--- config.mk ---
export PLATFORM = asap7
export DESIGN_NAME = fifo_rd_stream
export DESIGN_NICKNAME = d
export VERILOG_FILES = /design/src/rtl/fifo_pkg.sv /design/src/rtl/fifo_rd_stream.sv
export SDC_FILE = /design/constraint.sdc
export NUM_CORES = 1
export LEC_CHECK = 0
export ABC_AREA = 1
export BUFFER_PORTS_ARGS = -buffer_cell BUFx4_ASAP7_75t_R
export CORE_UTILIZATION = 30
export CORNER = TC
export DETAILED_ROUTE_END_ITERATION = 8
export GPL_TIMING_DRIVEN = 1
export MAX_ROUTING_LAYER = M5
export SLEW_MARGIN = 25
export SYNTH_ARGS = -nofsm -noshare
export SYNTH_HDL_FRONTEND = slang
export SYNTH_SLANG_ARGS = --single-unit
--- constraint.sdc ---
# times in ps, capacitances in fF
create_clock -name CLK -period 240 [get_ports CLK]
set_clock_uncertainty 15 [all_clocks]
set_input_delay 24 -clock CLK [delete_from_list [all_inputs] [get_ports CLK]]
set_output_delay 24 -clock CLK [all_outputs]
set_load 1 [all_outputs]
--- src/rtl/fifo_pkg.sv ---
// Shared definitions for the async FIFO and its read-side stream adapter:
// skid-buffer occupancy encoding, default word width and a parity helper.
package fifo_pkg;

  localparam int FIFO_DATA_WIDTH = 8;

  localparam logic [1:0] OCC_ZERO = 2'd0;
  localparam logic [1:0] OCC_ONE  = 2'd1;
  localparam logic [1:0] OCC_TWO  = 2'd2;

  // Words wider than 64 bits would be truncated, so keep DATA_WIDTH <= 64.
  function automatic logic even_parity(input logic [63:0] word);
    return ^word;
  endfunction

endpackage

--- src/rtl/fifo_rd_stream.sv ---
// Drains a first-word-fall-through FIFO read port into a registered valid/ready
// stream through a two-entry skid buffer. Define FIFO_RD_STREAM_PARITY_EN to add M_PARITY.
module fifo_rd_stream
  import fifo_pkg::*;
#(
  parameter int DATA_WIDTH = FIFO_DATA_WIDTH
) (
  input  logic                  CLK,
  input  logic                  RST,
  input  logic                  FIFO_EMPTY,
  input  logic [DATA_WIDTH-1:0] FIFO_RD_DATA,
  output logic                  FIFO_R_INC,
  output logic                  M_VALID,
  output logic [DATA_WIDTH-1:0] M_DATA,
  input  logic                  M_READY,
`ifdef FIFO_RD_STREAM_PARITY_EN
  output logic                  M_PARITY,
`endif
  output logic [1:0]            BUF_LEVEL
);

  logic [1:0]            count_q, count_d;
  logic [DATA_WIDTH-1:0] head_q, head_d;
  logic [DATA_WIDTH-1:0] skid_q, skid_d;
  logic                  valid_q;
  logic                  pop_s;
  logic                  take_s;
`ifdef FIFO_RD_STREAM_PARITY_EN
  logic                  head_par_q, head_par_d;
  logic                  skid_par_q, skid_par_d;
  logic                  in_par_s;

  assign in_par_s = even_parity(64'(FIFO_RD_DATA));
`endif

  // The pop decision never looks at M_READY, so there is no ready-to-R_INC path.
  assign pop_s  = ~RST & ~FIFO_EMPTY & (count_q != OCC_TWO);
  assign take_s = valid_q & M_READY;

  // Next-state for occupancy, head and skid registers.
  always_comb begin
    count_d = count_q;
    head_d  = head_q;
    skid_d  = skid_q;
`ifdef FIFO_RD_STREAM_PARITY_EN
    head_par_d = head_par_q;
    skid_par_d = skid_par_q;
`endif
    case (count_q)
      OCC_ZERO: begin
        if (pop_s) begin
          head_d  = FIFO_RD_DATA;
          count_d = OCC_ONE;
`ifdef FIFO_RD_STREAM_PARITY_EN
          head_par_d = in_par_s;
`endif
        end else begin
          count_d = OCC_ZERO;
        end
      end
      OCC_ONE: begin
        if (pop_s && take_s) begin
          head_d = FIFO_RD_DATA;
`ifdef FIFO_RD_STREAM_PARITY_EN
          head_par_d = in_par_s;
`endif
        end else if (pop_s) begin
          skid_d  = FIFO_RD_DATA;
          count_d = OCC_TWO;
`ifdef FIFO_RD_STREAM_PARITY_EN
          skid_par_d = in_par_s;
`endif
        end else if (take_s) begin
          count_d = OCC_ZERO;
        end else begin
          count_d = OCC_ONE;
        end
      end
      OCC_TWO: begin
        if (take_s) begin
          head_d  = skid_q;
          count_d = OCC_ONE;
`ifdef FIFO_RD_STREAM_PARITY_EN
          head_par_d = skid_par_q;
`endif
        end else begin
          count_d = OCC_TWO;
        end
      end
      default: count_d = OCC_ZERO;
    endcase
  end

  // State registers with synchronous reset.
  always_ff @(posedge CLK) begin
    if (RST) begin
      count_q <= OCC_ZERO;
      head_q  <= '0;
      skid_q  <= '0;
      valid_q <= 1'b0;
`ifdef FIFO_RD_STREAM_PARITY_EN
      head_par_q <= 1'b0;
      skid_par_q <= 1'b0;
`endif
    end else begin
      count_q <= count_d;
      head_q  <= head_d;
      skid_q  <= skid_d;
      valid_q <= (count_d != OCC_ZERO);
`ifdef FIFO_RD_STREAM_PARITY_EN
      head_par_q <= head_par_d;
      skid_par_q <= skid_par_d;
`endif
    end
  end

  assign FIFO_R_INC = pop_s;
  assign M_VALID    = valid_q;
  assign M_DATA     = head_q;
  assign BUF_LEVEL  = count_q;
`ifdef FIFO_RD_STREAM_PARITY_EN
  assign M_PARITY   = head_par_q;
`endif

endmodule

; Word level (Yosys, flattened, before mapping)
; Index checks and enable logic that the tools add are counted.
[classes]
bitwise_logic = 6
add_sub_neg = 0
mul = 0
magnitude_cmp = 0
eq_ne = 6
n_mux = 10
n_div = 0
n_shift = 0
n_reduce_logical = 6
[ops]
columns = operator, count
row1 = $mux 8, 3
row2 = $pmux 8 s3, 1
row3 = $ne 2x2->1 const B, 4
row4 = $mux 2, 3
row5 = $pmux 2 s3, 1
row6 = $reduce_and 4->1, 1
row7 = $and 1x1->1, 3
row8 = $not 1->1, 3
row9 = $reduce_and 3->1, 1
row10 = $reduce_bool 3->1, 1
row11 = $eq 2x1->1 const B, 1
row12 = $eq 2x2->1 const B, 1
row13 = $logic_not 2->1, 1
row14 = $mux 1, 2
row15 = $reduce_bool 2->1, 1
row16 = $logic_and 1x1->1, 1
[word_totals]
output_inout_bits = 12
ram_bits = 0
in_bits = 12
n_memories = 0
mem_bits_ro = 0
ff_bits = 19
latch_bits = 0
elab_cells = 32

; Logic depth before layout (Yosys ltp)
; Gate-level depths: netlist of run 1.
[logic_depth]
depth_word = 7
depth_mapped = 7
mapped_depth_nobuf = 6

; Worst setup path after synthesis of run 1
; OpenSTA, ideal clock, no wires.
[synth_timing]
path_type = reg-to-reg
from = register count_q[1] (netlist: BUF_LEVEL[1])
to = register head_q[0] (netlist: M_DATA[0])
arrival_ps = 199.8
stages_incl_launch_ff = 7
n_path_buf = 2
period_less_slack_ps = 235.2
required_ps = 204.6
setup_time_ps = 20.4
slack_ps = 4.8
cell_sequence = DFFHQNx1 > BUFx12f > NOR2x2 > OAI21x1 > BUFx6f > OAI21x1 > NOR2x2
[synth_via]
elab_chain_len = 5
elab_cells_between_ends = 12
cone_classes = eq/ne: 6 / mux: 1 / bitwise: 1 / reduce/logical: 4
[synth_rtl]
columns = element, line
row1 = start: declaration, fifo_rd_stream.sv:22  ; logic [1:0] count_q, count_d;
row2 = start signal: assignment, fifo_rd_stream.sv:106  ; count_q <= count_d;
row3 = $ne 2x2->1, fifo_rd_stream.sv:37  ; assign pop_s = ~RST & ~FIFO_EMPTY & (count_q != OCC_TWO);
row4 = $and 1x1->1, fifo_rd_stream.sv:37
row5 = $logic_and 1x1->1, fifo_rd_stream.sv:62  ; if (pop_s && take_s) begin
row6 = $ne 2x2->1 (no source line), -
row7 = $reduce_and 4->1 (no source line), -
row8 = end signal: assignment, fifo_rd_stream.sv:98  ; head_q <= '0;
row9 = end signal: assignment, fifo_rd_stream.sv:107  ; head_q <= head_d;
row10 = end: declaration, fifo_rd_stream.sv:23  ; logic [DATA_WIDTH-1:0] head_q, head_d;
; Several ways; a longest one is shown, not always the timed one.
; A chain may end at the register's enable or synchronous reset.

; Worst setup path in the final report of run 1
[layout_timing]
from = register count_q[0] (netlist: BUF_LEVEL[0])
to = output port FIFO_R_INC
[layout_via]
elab_chain_len = 2
[layout_rtl]
columns = element, line
row1 = $ne 2x2->1, fifo_rd_stream.sv:37
row2 = $and 1x1->1, fifo_rd_stream.sv:37
row3 = end: declaration, fifo_rd_stream.sv:12  ; output logic FIFO_R_INC,
; Every way passes these cells.

==> results.yml, run 1 <==
status:
  outcome: "finished with violations"
  violations: "negative setup slack"
sta:
  period_needed_ps: 248
  post-route-period-util_pct: 103
  worst_slack_ps: -8.34
  max_freq_mhz: 4030
  slew_viol_final: 0
  rsz0062_at_grt: "true"
  tightestPinTransition_ps: 71.5
  hold_viol_final: 0
  tns_ps: -10.1
  max-slew-margin-rel_pct: 77.7
  setup_viol: 2
global_route:
  grt_pass1_wl_um: 457
  grt_use_m3_pct: 7.88
  top_usage_layer: "M2"
  use_m2_pct: 8.44
  grt_start_max_net_pins: 18
  grt_pass1_vias: 1064
  use_m4_pct: 0.985
  grt.overflow.total: 0
  grtUsageTotal_pct: 5.23
place:
  dp_hpwl_um: 203
  place_congestion: 0.486
  dp_cells: 186
  dpl_cell_area_um2: 19.5
  io_buffers: 23
pwr:
  leakage_nw: 18.9
  p_per_area_nw_per_um2: 11900
  irDropWorstVdd_mv: 2.15
  p_total_uw: 254
cts:
  insertion_delay_ps: 46
  cts_buffers: 3
  numClockSinks: 19
  clock_path_buffers: 2
  clk_pin_slew_ps: 33
  htreeDepth: 1
  cts_root_buf: "BUFx2"
  cts_tree: "done"
drt:
  drtIter0Drc: 6
  drt-pass1-iter-count: 2
  drt_wl_total_um: 255
  wl_per_cell_um: 1.23
  viasPerCell: 4.96
  drc: 0
  ant_nets: 0
  num_vias: 1031
worst_setup_path:
  crit_chain: "BUFx6f -> INVx11 -> NOR2x2 -> INVx4 -> AND3x1 -> BUFx4f"
  start_kind: "flip-flop"
  path_class: "flip-flop to primary output"
  cp.arrival_ps: 209
  max_stage_delay_ps: 62
  end_kind: "primary output"
  slowest_stage: "DFFHQNx1"
  cp_num_buf_inv: 4
  required_ps: 201
  crit_fanout: 2
  cpLargestDelayFamily: "buffers and inverters"
yosys:
  syn_avg_cell_area_um2: 0.145
  synth_top_cell_area_share_pct: 34.2
  synth_top_cell_by_area: "DFFHQNx1"
  synth_cell_types: 22
  synth.net_count: 124
  ys_seq_elements: 19
  yosysSeqAreaShare_pct: 34.2
  synthCells: 112
  netlist_area_um2: 16.2
  synth_warnings: 1
  synthTopCellsByArea: "DFFHQNx1 34%, OAI21x1 25%, NOR2x2 8.1%, AOI21x1 7.2%, AND2x2 3.2%"
die:
  core-area_um2: 51.2
  die_area_um2: 87.3
  num_rows: 26
  ioPinCount: 24
  die_y_um: 9.34
  initial_core_util_pct: 31.6
  die_w_um: 9.34
layout:
  fin_nets: 169
  final_common_cell: "OAI21x1"
  stdcell_count: 208
  drive_gt1_share_pct: 48.7
  layout_common_cells: "34 x OAI21x1, 22 x BUFx4, 18 x DFFHQNx1"
  n_antenna_cell: 0
  synthToLayoutAreaGrowth_pct: 32.0
  final_area_um2: 21.4
flow_run:
  maxCapViolCount: 0
hold_path:
  min_path_type: "primary input to flip-flop"
[per-stage QoR]
step	worst slack, ps	hold slack (ps)	util, %
after floorplan	4.79	16.0	-
after global placement	4.89	35.6	38.1
after detailed placement	1.85	36.8	38.1
after CTS	-8.37	4.43	40.9
after global routing	-16.0	4.32	41.7
final	-8.34	5.50	41.7
[cell usage after synthesis]
| cell | count |
|---|---|
| AND2x2 | 6 |
| AND2x4 | 2 |
| AND3x1 | 1 |
| AO21x1 | 1 |
| AOI21x1 | 10 |
| AOI22x1 | 1 |
| BUFx12f | 2 |
| BUFx3 | 1 |
| BUFx6f | 2 |
| BUFx8 | 1 |
| DFFHQNx1 | 19 |
| INVx1 | 9 |
| INVx11 | 1 |
| INVx2 | 1 |
| INVx3 | 3 |
| NAND2x1 | 3 |
| NAND2x2 | 1 |
| NOR2x1 | 3 |
| NOR2x2 | 9 |
| NOR3x2 | 1 |
| OAI21x1 | 34 |
| XOR2x2 | 1 |
[power by group]
group	switching [mW]	internal, mW	total, mW
logic	0.0479	0.0474	0.0953
clock network	0.0286	0.0170	0.0456
registers	0.00604	0.107	0.113
[state kept, by name, summed over array words and instances (netlist names)]
register,cells
M_DATA,8
skid_q,8
BUF_LEVEL,2
M_VALID,1
[tightest hold or removal path: stages]
cell and delay (ps):
BUFx2 15, BUFx4 25, OAI21x1 12, AOI21x1 8
[path summary, 6_finish.rpt]
kind,from,end,slack (ps),cells after the start
max,BUF_LEVEL[0],FIFO_R_INC,-8,6
min reg2reg,skid_q[3],skid_q[3],40,1
min,FIFO_RD_DATA[7],skid_q[7],6,4
max reg2reg,BUF_LEVEL[0],M_DATA[5],5,8
[kinds of logic after synthesis]
group	after synthesis	synth area share, %
AO/OA/AOI/OAI	46	33.2
AND/OR/NAND/NOR	26	19.6
buffers and inverters	20	12.0
flip-flops	19	34.2
XOR/XNOR	1	0.991
[layer usage]
layer	vias up	routed length (um)	part of all wire (%)
M7	-	0	0
M6	0	0	0
M5	0	17	6.7
M4	20	10	3.9
M2	524	100	39
M1	452	-	-
M3	35	127	50
[final cells by class]
cell class,instances,area [um^2]
multi-input combinational,73,8.70
fill,256,29.8
tap,52,1.52
sequential,19,5.55
clock buffer,4,0.292
timing repair buffer,46,4.40
inverter,14,0.889
[what timing repair did]
item                                   in CTS  in global routing
hold buffers                               10                  0
endpoints found under the hold margin      11                  0
setup buffers                               4                  5
pin swaps                                   0                  1
setup endpoints to repair                   2                 13
resized for setup                           4                  0
No activity file was read; power rests on OpenSTA's default activity.
==> run 2: changes to the inputs <==
Clock period 240 ps to 284 ps, I/O delays scaled along.
==> results.yml, run 2 (same netlist as run 1, synthesis figures left out) <==
die:
  die_w_um: 9.34
  core-area_um2: 51.2
  ioPinCount: 24
  num_rows: 26
  die_y_um: 9.34
  initial_core_util_pct: 31.6
  die_area_um2: 87.3
status:
  outcome: "finished, final reports clean"
drt:
  dr_wl_m3_um: 119
  drc: 0
  drt_wl_total_um: 246
  highest_layer: "M5"
  drt-pass1-iter-count: 2
  num_vias: 986
  viasPerCell: 4.93
  ant_nets: 0
  wl_per_cell_um: 1.23
  drtIter0Drc: 25
  drt-m2-wl_um: 92
  dr_wl_m4_um: 16
global_route:
  grt_pass1_vias: 1026
  grt_start_max_net_pins: 17
  grt.overflow.total: 0
  grt_pass1_wl_um: 442
  grtUsageTotal_pct: 5.04
worst_setup_path:
  max_stage_delay_ps: 58
  r2r-start: "BUF_LEVEL[1]"
  slowest_stage: "DFFHQNx1"
  required_ps: 241
  start_kind: "flip-flop"
  setup.worst_path.start: "BUF_LEVEL[0]"
  cp.arrival_ps: 225
  end_kind: "primary output"
  crit_fanout: 10
  path_class: "flip-flop to primary output"
  cp_num_buf_inv: 4
  cpLargestDelayFamily: "buffers and inverters"
  crit_chain: "BUFx3 -> INVx11 -> NOR2x2 -> INVx4 -> AND3x1 -> BUFx4"
sta:
  setup_viol: 0
  post-route-period-util_pct: 94.3
  max-slew-margin-rel_pct: 73.1
  slew_viol_final: 0
  hold_viol_final: 0
  rsz0062_at_grt: "false"
  fin_hold_ws_ps: 1.70
  max_freq_mhz: 3730
  tightestPinTransition_ps: 86.0
  period_needed_ps: 268
  tns_ps: 0
layout:
  final_area_um2: 20.6
  n_antenna_cell: 0
  drive_gt1_share_pct: 45.3
  synthToLayoutAreaGrowth_pct: 27.3
  layout_common_cells: "34 x OAI21x1, 23 x BUFx4, 19 x DFFHQNx1"
  final_util_pct: 40.3
  final_common_cell: "OAI21x1"
  fin_nets: 161
cts:
  htreeDepth: 1
  numClockSinks: 19
  clk_pin_slew_ps: 32
  insertion_delay_ps: 45
  cts_tree: "done"
  cts_root_buf: "BUFx2"
  clock_path_buffers: 2
  cts_buffers: 3
hold_path:
  hp-start: "RST"
  min_path_type: "primary input to flip-flop"
place:
  place_congestion: 0.492
  io_buffers: 23
  dp_hpwl_um: 208
  dpl_cell_area_um2: 19.3
flow_run:
  maxCapViolCount: 0
pwr:
  leakage_nw: 17.3
  p_per_area_nw_per_um2: 10700
  irDropWorstVdd_mv: 2.71
  p_total_uw: 221
==> run 2: cell count changes in the layout (fill, tap and decap cells not counted) <==
| cell | delta |
|---|---|
| DFFHQNx1 | +1 |
| BUFx4 | +1 |
| BUFx4f | -1 |
| BUFx10 | +1 |
| BUFx3 | -4 |
| BUFx6f | -3 |
| DFFHQNx2 | -1 |
| BUFx2 | -2 |
==> run 2: path summary, 6_finish.rpt <==
path	slack (ps)	end	depth (start not counted)
max	16	FIFO_R_INC	6
min	2	M_VALID	3
max reg2reg	41	M_DATA[5]	6
min reg2reg	40	skid_q[1]	1
==> run 2: per-layer routing <==
metal	global-route usage, %	vias up
M1	-	435
M2	8.50	493
M3	7.34	41
M4	0.844	17
M5	2.25	0
M6	-	0
M7	-	-
==> run 2: layout make-up <==
class                      count  area, um^2
tap                           52        1.52
sequential                    19        5.54
timing repair buffer          38        3.53
clock buffer                   4       0.423
inverter                      14       0.889
multi-input combinational     73        8.70
fill                         248        30.6
==> run 2: worst min-delay path: cells and delay by family <==
family          cells  cell delay, ps
compound gates      1              10
buf+inv             2              41
==> run 2: timing repair <==
action,4_1_cts,5_1_grt
setup buffers,2,0
gates resized for setup,2,0
endpoints found under the hold margin,11,0
setup endpoints to repair,1,0
hold buffers,9,0
==> run 2: metrics by stage <==
stage | instances | setup WS, ps
floorplan | 112 | 48.8
CTS | 200 | 14.8
detailed placement | 185 | 29.8
global placement | 185 | 32.7
finish | 200 | 16.1
global route | 200 | 6.19
==> run 2: report_power, final <==
group / total, mW / switching, mW / leakage (nW) / internal (mW)
clock: 0.0511 / 0.0254 / 0.512 / 0.0256
sequential: 0.0950 / 0.00501 / 4.24 / 0.0900
combinational: 0.0753 / 0.0394 / 12.5 / 0.0359
total: 0.221 / 0.0698 / 17.3 / 0.152
==> run 3: changes to the inputs <==
Settings changed: ABC_AREA 1 to unset.
==> results.yml, run 3 <==
global_route:
  grtUsageTotal_pct: 6.45
  grt_pass1_vias: 1091
  grt.overflow.total: 0
  grt_pass1_wl_um: 502
  grt_start_max_net_pins: 28
sta:
  tightestPinTransition_ps: 146
  fin_hold_ws_ps: 1.23
  max-slew-margin-rel_pct: 54.3
  period_needed_ps: 273
  post-route-period-util_pct: 96.1
  setup_viol: 0
  hold_viol_final: 0
  max_freq_mhz: 3660
  slew_viol_final: 0
  tns_ps: 0
  rsz0062_at_grt: "false"
cts:
  cts_tree: "done"
  numClockSinks: 19
  cts_buffers: 3
  clk_pin_slew_ps: 33
  cts_root_buf: "BUFx2"
  insertion_delay_ps: 46
  clock_path_buffers: 2
  cts_setup_buffers: 0
  htreeDepth: 1
yosys:
  ys_seq_elements: 19
  netlist_area_um2: 14.5
  synthTopCellsByArea: "DFFHQNx1 38%, OA211x2 14%, AO21x1 7.2%, AND5x1 6.4%, AO21x2 5.6%"
  synth_top_cell_area_share_pct: 38.2
  synth_common_cells: "19 x DFFHQNx1, 18 x INVx1, 18 x OA211x2"
  synthCells: 116
  synth.net_count: 128
  synthArstFlopShare_pct: 0
  ys.flop_type: "DFFHQNx1"
  synth_cell_types: 24
  yosysMostFrequentCell: "DFFHQNx1"
  synth_top_cell_by_area: "DFFHQNx1"
  syn_avg_cell_area_um2: 0.125
  yosysSeqAreaShare_pct: 38.2
  synth_warnings: 1
worst_setup_path:
  end_kind: "primary output"
  r2r_end: "M_DATA[7]"
  max_stage_delay_ps: 87
  start_kind: "flip-flop"
  path_class: "flip-flop to primary output"
  reg2reg_depth: 4
  reg2reg_slack_ps: 18
  required_ps: 241
  crit_fanout: 11
  slowest_stage: "DFFHQNx1"
  r2r-start: "BUF_LEVEL[0]"
  cp.arrival_ps: 229
  cp_num_buf_inv: 1
  crit_chain: "NAND2x2 -> AND2x2 -> BUFx4"
  cpLargestDelayFamily: "flip-flops"
drt:
  drc: 0
  highest_layer: "M5"
  drtIter0Drc: 46
  wl_per_cell_um: 1.64
  drt_wl_total_um: 310
  dr_wl_m4_um: 30
  viasPerCell: 6.41
  ant_nets: 0
  drt-pass1-iter-count: 3
  num_vias: 1212
  dr_wl_m3_um: 135
  drt-m2-wl_um: 128
die:
  die_w_um: 8.96
  ioPinCount: 24
  core-area_um2: 46.7
  num_rows: 25
  die_y_um: 8.96
  die_area_um2: 80.2
  initial_core_util_pct: 31.1
layout:
  layout_common_cells: "23 x BUFx4, 19 x DFFHQNx1, 18 x INVx1, 18 x OA211x2, 12 x AO21x1"
  final_area_um2: 18.2
  drive_gt1_share_pct: 47.5
  final_common_cell: "BUFx4"
  stdcell_count: 189
  fin_nets: 152
  n_antenna_cell: 0
  synthToLayoutAreaGrowth_pct: 25.6
pwr:
  leakage_nw: 16.5
  p_total_uw: 175
  p_per_area_nw_per_um2: 9610
  irDropWorstVdd_mv: 1.63
hold_path:
  min_path_type: "primary input to flip-flop"
  min_path_cells: 3
  hp-start: "FIFO_EMPTY"
  hold-path-endpoint: "BUF_LEVEL[0]"
place:
  dpl_cell_area_um2: 17.7
  io_buffers: 23
  dp_cells: 183
  place_congestion: 0.513
  dp_hpwl_um: 222
status:
  outcome: "finished, final reports clean"
flow_run:
  maxCapViolCount: 0
run 3: changes by cell type after synthesis, moves of 9 or more:
| cell | change |
|---|---|
| INVx1 | +9 |
| AOI21x1 | -9 |
| OA211x2 | +18 |
| AO21x1 | +11 |
| OAI21x1 | -33 |
run 3: worst min-delay path, stage by stage:
cell	delay, ps
BUFx4	24
OAI21x1	9
AO32x1	19
run 3: worst max-delay path by stage:
stage | start | end | slack [ps] | cells after the start
2_1_floorplan | BUF_LEVEL[1] | M_DATA[0] | 59 | 5
3_3_place_gp | BUF_LEVEL[0] | M_DATA[7] | 34 | 4
3_5_place_dp | BUF_LEVEL[0] | M_DATA[1] | 31 | 4
4_1_cts | BUF_LEVEL[0] | FIFO_R_INC | 13 | 3
5_1_grt | BUF_LEVEL[0] | FIFO_R_INC | 3 | 3
6_report | BUF_LEVEL[0] | FIFO_R_INC | 11 | 3
run 3: power by group:
part,switching [mW],internal (mW)
logic,0.0213,0.0246
registers,0.00366,0.0868
clock network,0.0245,0.0144
total,0.0495,0.126
run 3: per-layer routing:
metal	up-vias	global-route usage, %
M5	0	2.14
M1	464	-
M2	633	12.0
M3	101	8.72
M7	-	-
M4	14	1.42
M6	0	-
run 3: per-stage QoR:
stage,util (%),setup slack [ps]
finish,39.1,11.1
global route,39.1,2.84
CTS,39.1,12.8
detailed placement,38.0,30.6
global placement,38.0,34.3
floorplan,-,59.4
run 3: cell type report:
| class | instances | area [um^2] |
|---|---|---|
| Clock buffer | 4 | 0.292 |
| Fill cell | 229 | 28.4 |
| Inverter | 22 | 1.06 |
| Multi-Input combinational cell | 67 | 7.22 |
| Sequential cell | 19 | 5.54 |
| Tap cell | 50 | 1.46 |
| Timing Repair Buffer | 27 | 2.67 |
run 3: logic make-up after synthesis:
| family | share of synthesized area (%) |
|---|---|
| AOI/OAI and AO/OA | 29.7 |
| buffers and inverters | 12.6 |
| and+or+nand+nor | 19.6 |
| DFF | 38.2 |
run 3: what timing repair did:
action,in CTS,in global routing
gates resized for setup,1,0
hold buffers,2,0
endpoints found under the hold margin,1,0
endpoints found under the setup margin,1,0
